--- config.mk ---
export PLATFORM = ihp-sg13g2
export DESIGN_NAME = alu_share_arbiter
export DESIGN_NICKNAME = d
export VERILOG_FILES = /design/src/rtl/alu_share_arbiter.sv
export SDC_FILE = /design/constraint.sdc
export NUM_CORES = 1
export LEC_CHECK = 0
export BUFFER_PORTS_ARGS = -buffer_cell sg13g2_buf_4
export CORE_AREA = 20 20 161 164
export CTS_CLUSTER_SIZE = 8
export DETAILED_ROUTE_END_ITERATION = 10
export DIE_AREA = 0 0 181 184
export PLACE_DENSITY = 0.95
export SLEW_MARGIN = 10
export SYNTH_ARGS = -nofsm -noshare
export SYNTH_HDL_FRONTEND = slang
export SYNTH_SLANG_ARGS = --single-unit
--- constraint.sdc ---
create_clock -name clk -period 1.5 [get_ports clk]
set_input_delay 0.3 -clock clk [delete_from_list [all_inputs] [get_ports clk]]
set_output_delay 0.3 -clock clk [all_outputs]
set_load 0.01 [all_outputs]
--- src/rtl/alu_share_arbiter.sv ---
// Round-robin share of one ALUwhole between two requesters: latch the winner's
// operands, hold them on the ALU for ALU_LAT cycles, capture the result, pulse done.
//
// state | meaning
// IDLE  | no operation in flight; requests sampled here
// EXEC  | winner granted, operands held on the ALU, latency timer running
// DONE  | result captured, done pulse to the winner, back to IDLE next edge
module alu_share_arbiter #(
  parameter int WIDTH   = 32,
  parameter int ALU_LAT = 1
) (
  input  logic             clk,
  input  logic             rst,
  input  logic             req0,
  input  logic             req1,
  input  logic [1:0]       alu_op0,
  input  logic [1:0]       alu_op1,
  input  logic [5:0]       fuc0,
  input  logic [5:0]       fuc1,
  input  logic [WIDTH-1:0] a0,
  input  logic [WIDTH-1:0] a1,
  input  logic [WIDTH-1:0] b0,
  input  logic [WIDTH-1:0] b1,
  output logic             grant0,
  output logic             grant1,
  output logic             done0,
  output logic             done1,
  output logic [WIDTH-1:0] res_data,
  output logic             res_zero,
  output logic             res_carry,
  output logic             res_ovf,
  output logic             busy,
  output logic [1:0]       ALUop,
  output logic [5:0]       Fuc,
  output logic [WIDTH-1:0] Adat,
  output logic [WIDTH-1:0] Bdat,
  input  logic [WIDTH-1:0] Result,
  input  logic             zero,
  input  logic             carryout,
  input  logic             overflow
);

  typedef enum logic [1:0] {
    S_IDLE = 2'd0,
    S_EXEC = 2'd1,
    S_DONE = 2'd2
  } state_t;

  localparam logic [2:0] LAT_LOAD = 3'(ALU_LAT - 1);

  state_t           state;
  logic [2:0]       cnt;
  logic             ptr;
  logic             win;

  logic             any_req;
  logic             pick1;
  logic [1:0]       sel_op;
  logic [5:0]       sel_fuc;
  logic [WIDTH-1:0] sel_a;
  logic [WIDTH-1:0] sel_b;

  // A lone requester wins outright; a tie goes to whichever side ptr favours.
  always_comb begin
    any_req = req0 | req1;
    pick1   = req1 & (~req0 | ptr);
    sel_op  = pick1 ? alu_op1 : alu_op0;
    sel_fuc = pick1 ? fuc1    : fuc0;
    sel_a   = pick1 ? a1      : a0;
    sel_b   = pick1 ? b1      : b0;
  end

  always_ff @(posedge clk) begin
    if (rst) begin
      state     <= S_IDLE;
      cnt       <= '0;
      ptr       <= 1'b0;
      win       <= 1'b0;
      grant0    <= 1'b0;
      grant1    <= 1'b0;
      done0     <= 1'b0;
      done1     <= 1'b0;
      busy      <= 1'b0;
      ALUop     <= '0;
      Fuc       <= '0;
      Adat      <= '0;
      Bdat      <= '0;
      res_data  <= '0;
      res_zero  <= 1'b0;
      res_carry <= 1'b0;
      res_ovf   <= 1'b0;
    end else begin
      case (state)
        S_IDLE: begin
          if (any_req) begin
            state  <= S_EXEC;
            win    <= pick1;
            ptr    <= ~pick1;
            cnt    <= LAT_LOAD;
            grant0 <= ~pick1;
            grant1 <= pick1;
            busy   <= 1'b1;
            ALUop  <= sel_op;
            Fuc    <= sel_fuc;
            Adat   <= sel_a;
            Bdat   <= sel_b;
          end
        end
        // Timer counts down; terminal count is the edge ALU_LAT cycles after grant.
        S_EXEC: begin
          if (cnt == 3'd0) begin
            state     <= S_DONE;
            res_data  <= Result;
            res_zero  <= zero;
            res_carry <= carryout;
            res_ovf   <= overflow;
            done0     <= ~win;
            done1     <= win;
          end else begin
            cnt <= cnt - 3'd1;
          end
        end
        // ALU ports deliberately keep their values on the way back to IDLE.
        S_DONE: begin
          state  <= S_IDLE;
          grant0 <= 1'b0;
          grant1 <= 1'b0;
          done0  <= 1'b0;
          done1  <= 1'b0;
          busy   <= 1'b0;
        end
        default: begin
          state  <= S_IDLE;
          grant0 <= 1'b0;
          grant1 <= 1'b0;
          done0  <= 1'b0;
          done1  <= 1'b0;
          busy   <= 1'b0;
        end
      endcase
    end
  end

endmodule

==> impl_metrics.py, run 1 <==
metrics = {
    "worst_setup_path": {
        "path_max_fanout": 8,
        "endpoint_kind": "register",
        "startpoint_type": "register",
        "worstPathRequired_ns": 1.74,
        "r2r_slack_ns": 0.12,
        "worst_r2r_path_depth": 6,
        "worstPathArrival_ns": 1.61,
        "critPathKind": "register to register",
    },
    "floorplanning": {
        "taps": 0,
        "fp-row-count": 37,
        "die_x_um": 181,
        "die_y_um": 184,
        "core_area_um2": 19700,
        "start_util": 0.514,
        "io_pins": 295,
        "dieArea_um2": 33300,
    },
    "power": {
        "leakage_nw": 372,
        "power.density_nw_per_um2": 630,
        "ir_drop_mv": 9.72,
    },
    "worst_hold_path": {
        "hold_class": "primary input to register",
        "whs_path_depth": 3,
    },
    "run_status": {
        "failed_checks": "fanout limit",
        "outcome": "finished, violations left",
    },
    "global_route": {
        "overflow": 0,
        "grt_pass1_vias": 6040,
        "grt_pass1_wl_mm": 48.9,
        "antenna_found_initial": 0,
        "grt_max_degree": 17,
        "grt.total_usage": 0.135,
    },
    "timing": {
        "tightest_slew_ns": 0.238,
        "skew_ns": 0.0133,
        "timing.setup.tns_ns": 0,
        "final-setup-viol-count": 0,
        "clock.fmax_mhz": 725,
        "period_share": 0.919,
        "drv_fanout": 1,
        "finalMaxSlewViolations": 0,
        "rsz0062_at_grt": "no",
        "relSlewSlack": 0.905,
        "hold_viol_final": 0,
        "period_needed_ns": 1.38,
        "worst_hold_slack_ns": 0.106,
    },
    "synthesis": {
        "ys_ff_latch": 119,
        "ys_top_cells_by_area": "dfrbpq_1 (58%), a21oi_1 (10%), nand2_1 (9.9%), a22oi_1 (6.4%), buf_8 (6.3%)",
        "ys_warn_count": 1,
        "synth_most_common_cell": "nand2_1",
        "yosys.area.top_type_share": 0.576,
        "synth_top_area_cell": "dfrbpq_1",
        "synth_cell_type_count": 27,
        "syn-cell-area_um2": 10100,
        "yosys-top-cells-count": "nand2_1 (138), dfrbpq_1 (119), a21oi_1 (115)",
        "synthCells": 558,
        "avgSynthCellArea_um2": 18.1,
        "yosys_most_used_dff": "dfrbpq_1",
        "ys_seq_area_frac": 0.576,
    },
    "clock_tree": {
        "cts_buffer_depth": 3,
        "cts-root-buf": "buf_8",
        "post_cts.repair.setup_buffers": 0,
        "htree_levels": 5,
        "holdBufCountCts": 0,
        "worstSkewPairLatency_ns": 0.37,
        "clk_pin_slew_ns": 0.02,
        "cts.sinks": 119,
        "cts_tree": "built",
        "cts_buffers": 49,
        "cts_resized": 0,
    },
    "cells_and_area": {
        "drive_gt1_frac": 0.346,
        "num_antenna_cells": 0,
        "area_growth_pct": 63.1,
        "nNetsFinal": 1221,
    },
    "drt": {
        "drt_iter0_markers": 435,
        "routed_wl_mm": 33.4,
        "wl_per_cell_um": 31.9,
        "via_count": 5942,
        "avgViaCountPerCell": 5.69,
        "first_pass_iters": 6,
        "final_antenna_net_count": 0,
        "route.detailed.drc": 0,
    },
    "placement": {
        "port_buffers": 294,
        "hpwl_mm": 24.8,
        "gp_congestion": 0.668,
    },
    "run": {
        "cap_violations": 0,
    },
}
## logic make-up after synthesis
kind of cell | Yosys count | share of synthesized area
simple gates | 166 | 0.127
other cells | 1 | 0.000717
compound gates | 217 | 0.209
buf+inv | 55 | 0.0870
flops | 119 | 0.576
## sequential cells by signal (all words and copies together), names as in the netlist
register / cells
res_ovf: 1
res_carry: 1
Bdat: 32
done1: 1
res_data: 32
cnt: 3
state: 2
grant0: 1
busy: 1
Fuc: 6
done0: 1
ptr: 1
res_zero: 1
win: 1
grant1: 1
ALUop: 2
Adat: 32
## routing by layer
layer,up-vias,wire length (um),track usage
Metal3,243,14700,0.206
Metal5,-,0,0
Metal4,0,1550,0.00837
Metal1,2898,-,-
Metal2,2801,17100,0.341
## cells in the final DEF, fill, tap and decap left out, types with 13 or more instances in the layout
cell type,n
buf_8,35
buf_16,16
a21oi_1,115
o21ai_1,30
tiehi,119
dfrbpq_1,119
inv_1,13
buf_4,297
buf_1,55
a22oi_1,60
nand2_1,138
## critical path, cell delays in order (launching register included)
cell	delay, ns
dfrbpq_1	0.24
nor2_2	0.14
and3_1	0.27
buf_4	0.17
buf_1	0.19
a22oi_1	0.16
a21oi_1	0.09
## area by class of cell
type / instances / area [um2]
Clock buffer: 49 / 1500
Clock inverter: 9 / 49.0
Fill cell: 680 / 3170
Inverter: 4 / 21.8
Multi-Input combinational cell: 383 / 3400
Sequential cell: 119 / 5830
Tie cell: 119 / 864
Timing Repair Buffer: 362 / 4830
## where the power goes
group          switching (mW)  internal, mW
Clock                    1.27          3.17
Sequential              0.109          4.62
Combinational           0.591         0.631
## per-stage QoR
step | cells | setup WS, ns | util | total power [mW] | area, um2
4_1_cts | 1045 | 0.151 | 0.839 | 10.4 | 16500
3_3_place_gp | 987 | 0.170 | 0.760 | 5.88 | 14900
2_1_floorplan | 676 | 0.485 | - | 5.30 | 11000
6_report | 1045 | 0.122 | 0.839 | 10.4 | 16500
3_5_place_dp | 987 | 0.127 | 0.760 | 5.92 | 14900
5_1_grt | 1045 | 0.0498 | 0.839 | 10.7 | 16500
## path summary, 6_finish.rpt
path / from / end
setup reg to reg: state[0] / Adat[0]
hold / removal: b0[2] / Bdat[2]
setup / recovery: state[0] / Adat[0]
hold reg to reg: res_data[1] / res_data[1]
(Power assumes the default switching activity.)
==> inputs of run 2 (changes only) <==
CORE_AREA = 20 20 154 171   (was 20 20 161 164)
DIE_AREA = 0 0 174 191   (was 0 0 181 184)
==> run 2 against run 1 <==
Sequential share of layout area decreased by 0.18 points. Global-route usage increased by 0.79 points. Total power increased by 0.82%. Final area increased by 0.52%. The run still ends with fanout limit unresolved. Combinational power about the same. Critical endpoint is now Bdat[31]. Cell count increased by 0.67%. Register-to-register slack got worse by 0.03 ns. Clock-buffer cell count unchanged. Fmax decreased by 2.0%.
==> impl_metrics.py, run 2 (synthesis results as in run 1) <==
metrics = {
    "cells_and_area": {
        "layout_commonest_cell": "buf_4",
        "fillers": 652,
        "final_util": 0.843,
        "nNetsFinal": 1228,
        "drive_gt1_frac": 0.349,
        "seq_area_um2": 5830,
        "area_growth_pct": 63.9,
        "num_antenna_cells": 0,
        "multiInputGateArea_um2": 3400,
        "reg_top3": "Adat x32, Bdat x32, res_data x32",
        "final_cell_mix": "buf_4 (299), nand2_1 (138), dfrbpq_1 (119), tiehi (119), a21oi_1 (115)",
    },
    "clock_tree": {
        "htree_levels": 5,
        "holdBufCountCts": 0,
        "cts.sinks": 119,
        "cts_tree": "built",
        "cts_buffer_depth": 3,
        "worstSkewPairLatency_ns": 0.36,
        "clk_pin_slew_ns": 0.02,
        "cts_buffers": 49,
        "cts_resized": 0,
        "post_cts.repair.setup_buffers": 0,
        "cts-root-buf": "buf_8",
    },
    "worst_setup_path": {
        "endpoint_kind": "register",
        "worstPathRequired_ns": 1.72,
        "r2r_slack_ns": 0.09,
        "path_max_fanout": 8,
        "startpoint_type": "register",
        "cp_top_family": "simple AND/OR/NAND/NOR gates",
        "worstPathArrival_ns": 1.63,
        "crit_chain": "nor2_2, and3_1, buf_2, buf_1, a22oi_1, a21oi_1",
        "critPathKind": "register to register",
        "critPathSlowestCell": "and3_1",
        "worst-path-buf-inv": 2,
        "worst_path_largest_cell_delay_ns": 0.27,
    },
    "placement": {
        "port_buffers": 294,
        "dp_slack_ns": 0.131,
        "gp_congestion": 0.654,
        "hpwl_mm": 24.4,
    },
    "drt": {
        "first_pass_iters": 5,
        "wl_metal4_mm": 2.75,
        "wl_metal2_mm": 18.3,
        "top_layer": "Metal5",
        "metal3WireLength_mm": 14.2,
        "route.detailed.drc": 0,
        "routed_wl_mm": 35.3,
        "final_antenna_net_count": 0,
        "drt_iter0_markers": 590,
        "avgViaCountPerCell": 6.00,
        "via_count": 6314,
        "wl_per_cell_um": 33.6,
    },
    "global_route": {
        "grt_max_degree": 17,
        "grt.total_usage": 0.142,
        "grt_pass1_wl_mm": 51.7,
        "grt_pass1_vias": 6231,
        "antenna_found_initial": 0,
        "overflow": 0,
    },
    "timing": {
        "timing.setup.tns_ns": 0,
        "tightest_slew_ns": 0.272,
        "rsz0062_at_grt": "no",
        "finalMaxSlewViolations": 0,
        "relSlewSlack": 0.891,
        "period_share": 0.937,
        "drv_fanout": 1,
        "period_needed_ns": 1.41,
        "skew_ns": 0.00796,
        "final-setup-viol-count": 0,
        "hold_viol_final": 0,
        "fin_ws_ns": 0.0938,
        "clock.fmax_mhz": 711,
    },
    "floorplanning": {
        "core_area_um2": 19700,
        "start_util": 0.514,
        "die_y_um": 191,
        "dieArea_um2": 33200,
        "io_pins": 295,
        "taps": 0,
        "fp-row-count": 39,
        "die_x_um": 174,
    },
    "power": {
        "ir_drop_mv": 7.01,
        "power_mw": 10.5,
        "leakage_nw": 374,
        "power.density_nw_per_um2": 632,
    },
    "run_status": {
        "failed_checks": "fanout limit",
        "outcome": "finished, violations left",
    },
    "run": {
        "cap_violations": 0,
    },
    "worst_hold_path": {
        "hold_class": "primary input to register",
    },
}
==> run 2: cell count changes in the layout (fill, tap and decap cells not counted), sizes merged <==
| cell | before | now |
|---|---|---|
| buf | 411 | 418 |
==> run 2: final cells by class <==
cell class / count / area share
clock buffer: 49 / 0.0907
clock inverter: 9 / 0.00295
inverter: 4 / 0.00131
sequential: 119 / 0.351
tie: 119 / 0.0521
multi-input combinational: 383 / 0.205
timing repair buffer: 369 / 0.296
==> run 2: where the power goes <==
group,total [mW],internal (mW),switching [mW]
logic,1.25,0.645,0.607
clock network,4.50,3.17,1.32
registers,4.73,4.62,0.112
total,10.5,8.44,2.04
==> run 2: routing by layer <==
layer,vias up,track usage
Metal1,2914,-
Metal2,3009,0.391
Metal3,383,0.195
Metal4,8,0.0102
Metal5,-,0
==> run 2: worst min-delay path, stage by stage <==
cell and delay [ns]:
buf_4 0.06, nand2_1 0.03, a21oi_1 0.05
==> run 2: metrics by stage <==
stage / std cells / hold slack, ns / area (um2)
after global routing: 1052 / 0.0754 / 16600
after global placement: 994 / 0.287 / 15000
final: 1052 / 0.107 / 16600
after CTS: 1052 / 0.0916 / 16600
after floorplan: 676 / 0.282 / 11000
after detailed placement: 994 / 0.290 / 15000
==> run 2: final timing paths <==
check | startpoint | to | depth (start not counted)
max reg2reg | state[0] | Bdat[31] | 6
min | a0[3] | Adat[3] | 3
max | state[0] | Bdat[31] | 6
min reg2reg | grant0 | grant0 | 2
==> inputs of run 3 (changes only) <==
clock period = 1.82 ns   (was 1.5 ns; I/O delays follow)
==> run 3 against run 2 <==
The run still ends with fanout limit unresolved. Total power decreased by 17%. Wire length decreased by 0.63%. Clock-buffer cell count unchanged. Register-to-register slack improved by 0.29 ns. Non-clock buffer count decreased by 6. Cell count decreased by 0.57%. Critical endpoint is now Bdat[16].
==> impl_metrics.py, run 3 (synthesis results as in run 1) <==
metrics = {
    "run": {
        "cap_violations": 0,
    },
    "drt": {
        "first_pass_iters": 5,
        "routed_wl_mm": 35.1,
        "route.detailed.drc": 0,
        "via_count": 6271,
        "wl_per_cell_um": 33.6,
        "avgViaCountPerCell": 6.00,
        "final_antenna_net_count": 0,
        "drt_iter0_markers": 517,
    },
    "cells_and_area": {
        "final_area_um2": 16500,
        "area_growth_pct": 63.0,
        "reg_top3": "Adat x32, Bdat x32, res_data x32",
        "seq_area_um2": 5830,
        "finalNonFillerCells": 1046,
        "nNetsFinal": 1222,
        "final_cell_mix": "buf_4 (296), nand2_1 (138), dfrbpq_1 (119), tiehi (119), a21oi_1 (115)",
        "num_antenna_cells": 0,
        "layout_commonest_cell": "buf_4",
        "fillers": 642,
        "drive_gt1_frac": 0.340,
        "multiInputGateArea_um2": 3400,
    },
    "clock_tree": {
        "cts.sinks": 119,
        "cts_buffers": 49,
        "cts_buffer_depth": 3,
        "htree_levels": 5,
        "cts-root-buf": "buf_8",
        "post_cts.repair.setup_buffers": 0,
        "cts_resized": 0,
        "clk_pin_slew_ns": 0.03,
        "holdBufCountCts": 0,
        "worstSkewPairLatency_ns": 0.38,
        "cts_tree": "built",
    },
    "timing": {
        "timing.setup.tns_ns": 0,
        "final-setup-viol-count": 0,
        "worst_hold_slack_ns": 0.168,
        "relSlewSlack": 0.892,
        "drv_fanout": 1,
        "tightest_slew_ns": 0.271,
        "skew_ns": 0.0129,
        "period_needed_ns": 1.44,
        "period_share": 0.790,
        "finalMaxSlewViolations": 0,
        "fin_ws_ns": 0.383,
        "hold_viol_final": 0,
        "clock.fmax_mhz": 696,
        "rsz0062_at_grt": "no",
    },
    "floorplanning": {
        "dieArea_um2": 33200,
        "die_x_um": 174,
        "core_area_um2": 19700,
        "io_pins": 295,
        "taps": 0,
        "start_util": 0.514,
        "fp-row-count": 39,
        "die_y_um": 191,
    },
    "placement": {
        "port_buffers": 294,
        "dp_slack_ns": 0.397,
        "gp_congestion": 0.652,
        "hpwl_mm": 24.9,
        "postPlaceCellArea_um2": 14900,
        "placed_cells": 988,
    },
    "global_route": {
        "grt_max_degree": 17,
        "overflow": 0,
        "grt_pass1_vias": 6178,
        "grt_pass1_wl_mm": 51.4,
        "grt.total_usage": 0.142,
        "antenna_found_initial": 0,
    },
    "power": {
        "leakage_nw": 381,
        "power.density_nw_per_um2": 525,
        "ir_drop_mv": 14.9,
    },
    "worst_setup_path": {
        "worst_path_largest_cell_delay_ns": 0.30,
        "startpoint_type": "register",
        "worstPathRequired_ns": 2.04,
        "critPathSlowestCell": "and3_1",
        "critPathKind": "register to register",
        "path_max_fanout": 8,
        "worstPathArrival_ns": 1.66,
        "crit_chain": "nor2_2, and3_1, buf_8, buf_1, a22oi_1, a21oi_1",
        "endpoint_kind": "register",
    },
    "run_status": {
        "outcome": "finished, violations left",
        "failed_checks": "fanout limit",
    },
    "worst_hold_path": {
        "hold_class": "primary input to register",
    },
}
## run 3: changes by cell type in the layout (fill, tap and decap cells not counted), sizes merged
cell,previous run,this run
buf,418,412
## run 3: area by class of cell
class                      instances  area share
inverter                           4     0.00132
timing repair buffer             363       0.292
clock buffer                      49      0.0912
clock inverter                     9     0.00297
multi-input combinational        383       0.206
tie                              119      0.0524
sequential                       119       0.354
## run 3: report_power, final
group / total, mW / switching [mW] / internal [mW]
clock network: 3.74 / 1.13 / 2.62
registers: 3.90 / 0.0896 / 3.81
logic: 1.01 / 0.497 / 0.516
total: 8.65 / 1.71 / 6.94
## run 3: stage by stage
stage / util / total power, mW
2_1_floorplan: - / 4.37
3_3_place_gp: 0.759 / 4.83
3_5_place_dp: 0.759 / 4.87
4_1_cts: 0.838 / 8.62
5_1_grt: 0.838 / 8.86
6_report: 0.838 / 8.65
## run 3: metal layers
layer / vias to the layer above / global-route usage / routed length, um
Metal1: 2899 / - / -
Metal2: 3021 / 0.390 / 18600
Metal3: 349 / 0.197 / 14200
Metal4: 2 / 0.00593 / 2290
Metal5: - / 0 / 48
## run 3: final timing paths
path | from | cells past startpoint | end | slack [ns]
max | state[0] | 6 | Bdat[16] | 0.38
min | Result[25] | 3 | res_data[25] | 0.17
max reg2reg | state[0] | 6 | Bdat[16] | 0.38
min reg2reg | res_ovf | 2 | res_ovf | 0.30
## run 3: worst max-delay path: cells and delay by family (launching register included)
| kind | cells | cell delay, ns |
|---|---|---|
| AND/OR/NAND/NOR | 2 | 0.45 |
| buffers and inverters | 2 | 0.32 |
| AO/OA/AOI/OAI | 2 | 0.27 |
| flip-flops | 1 | 0.25 |
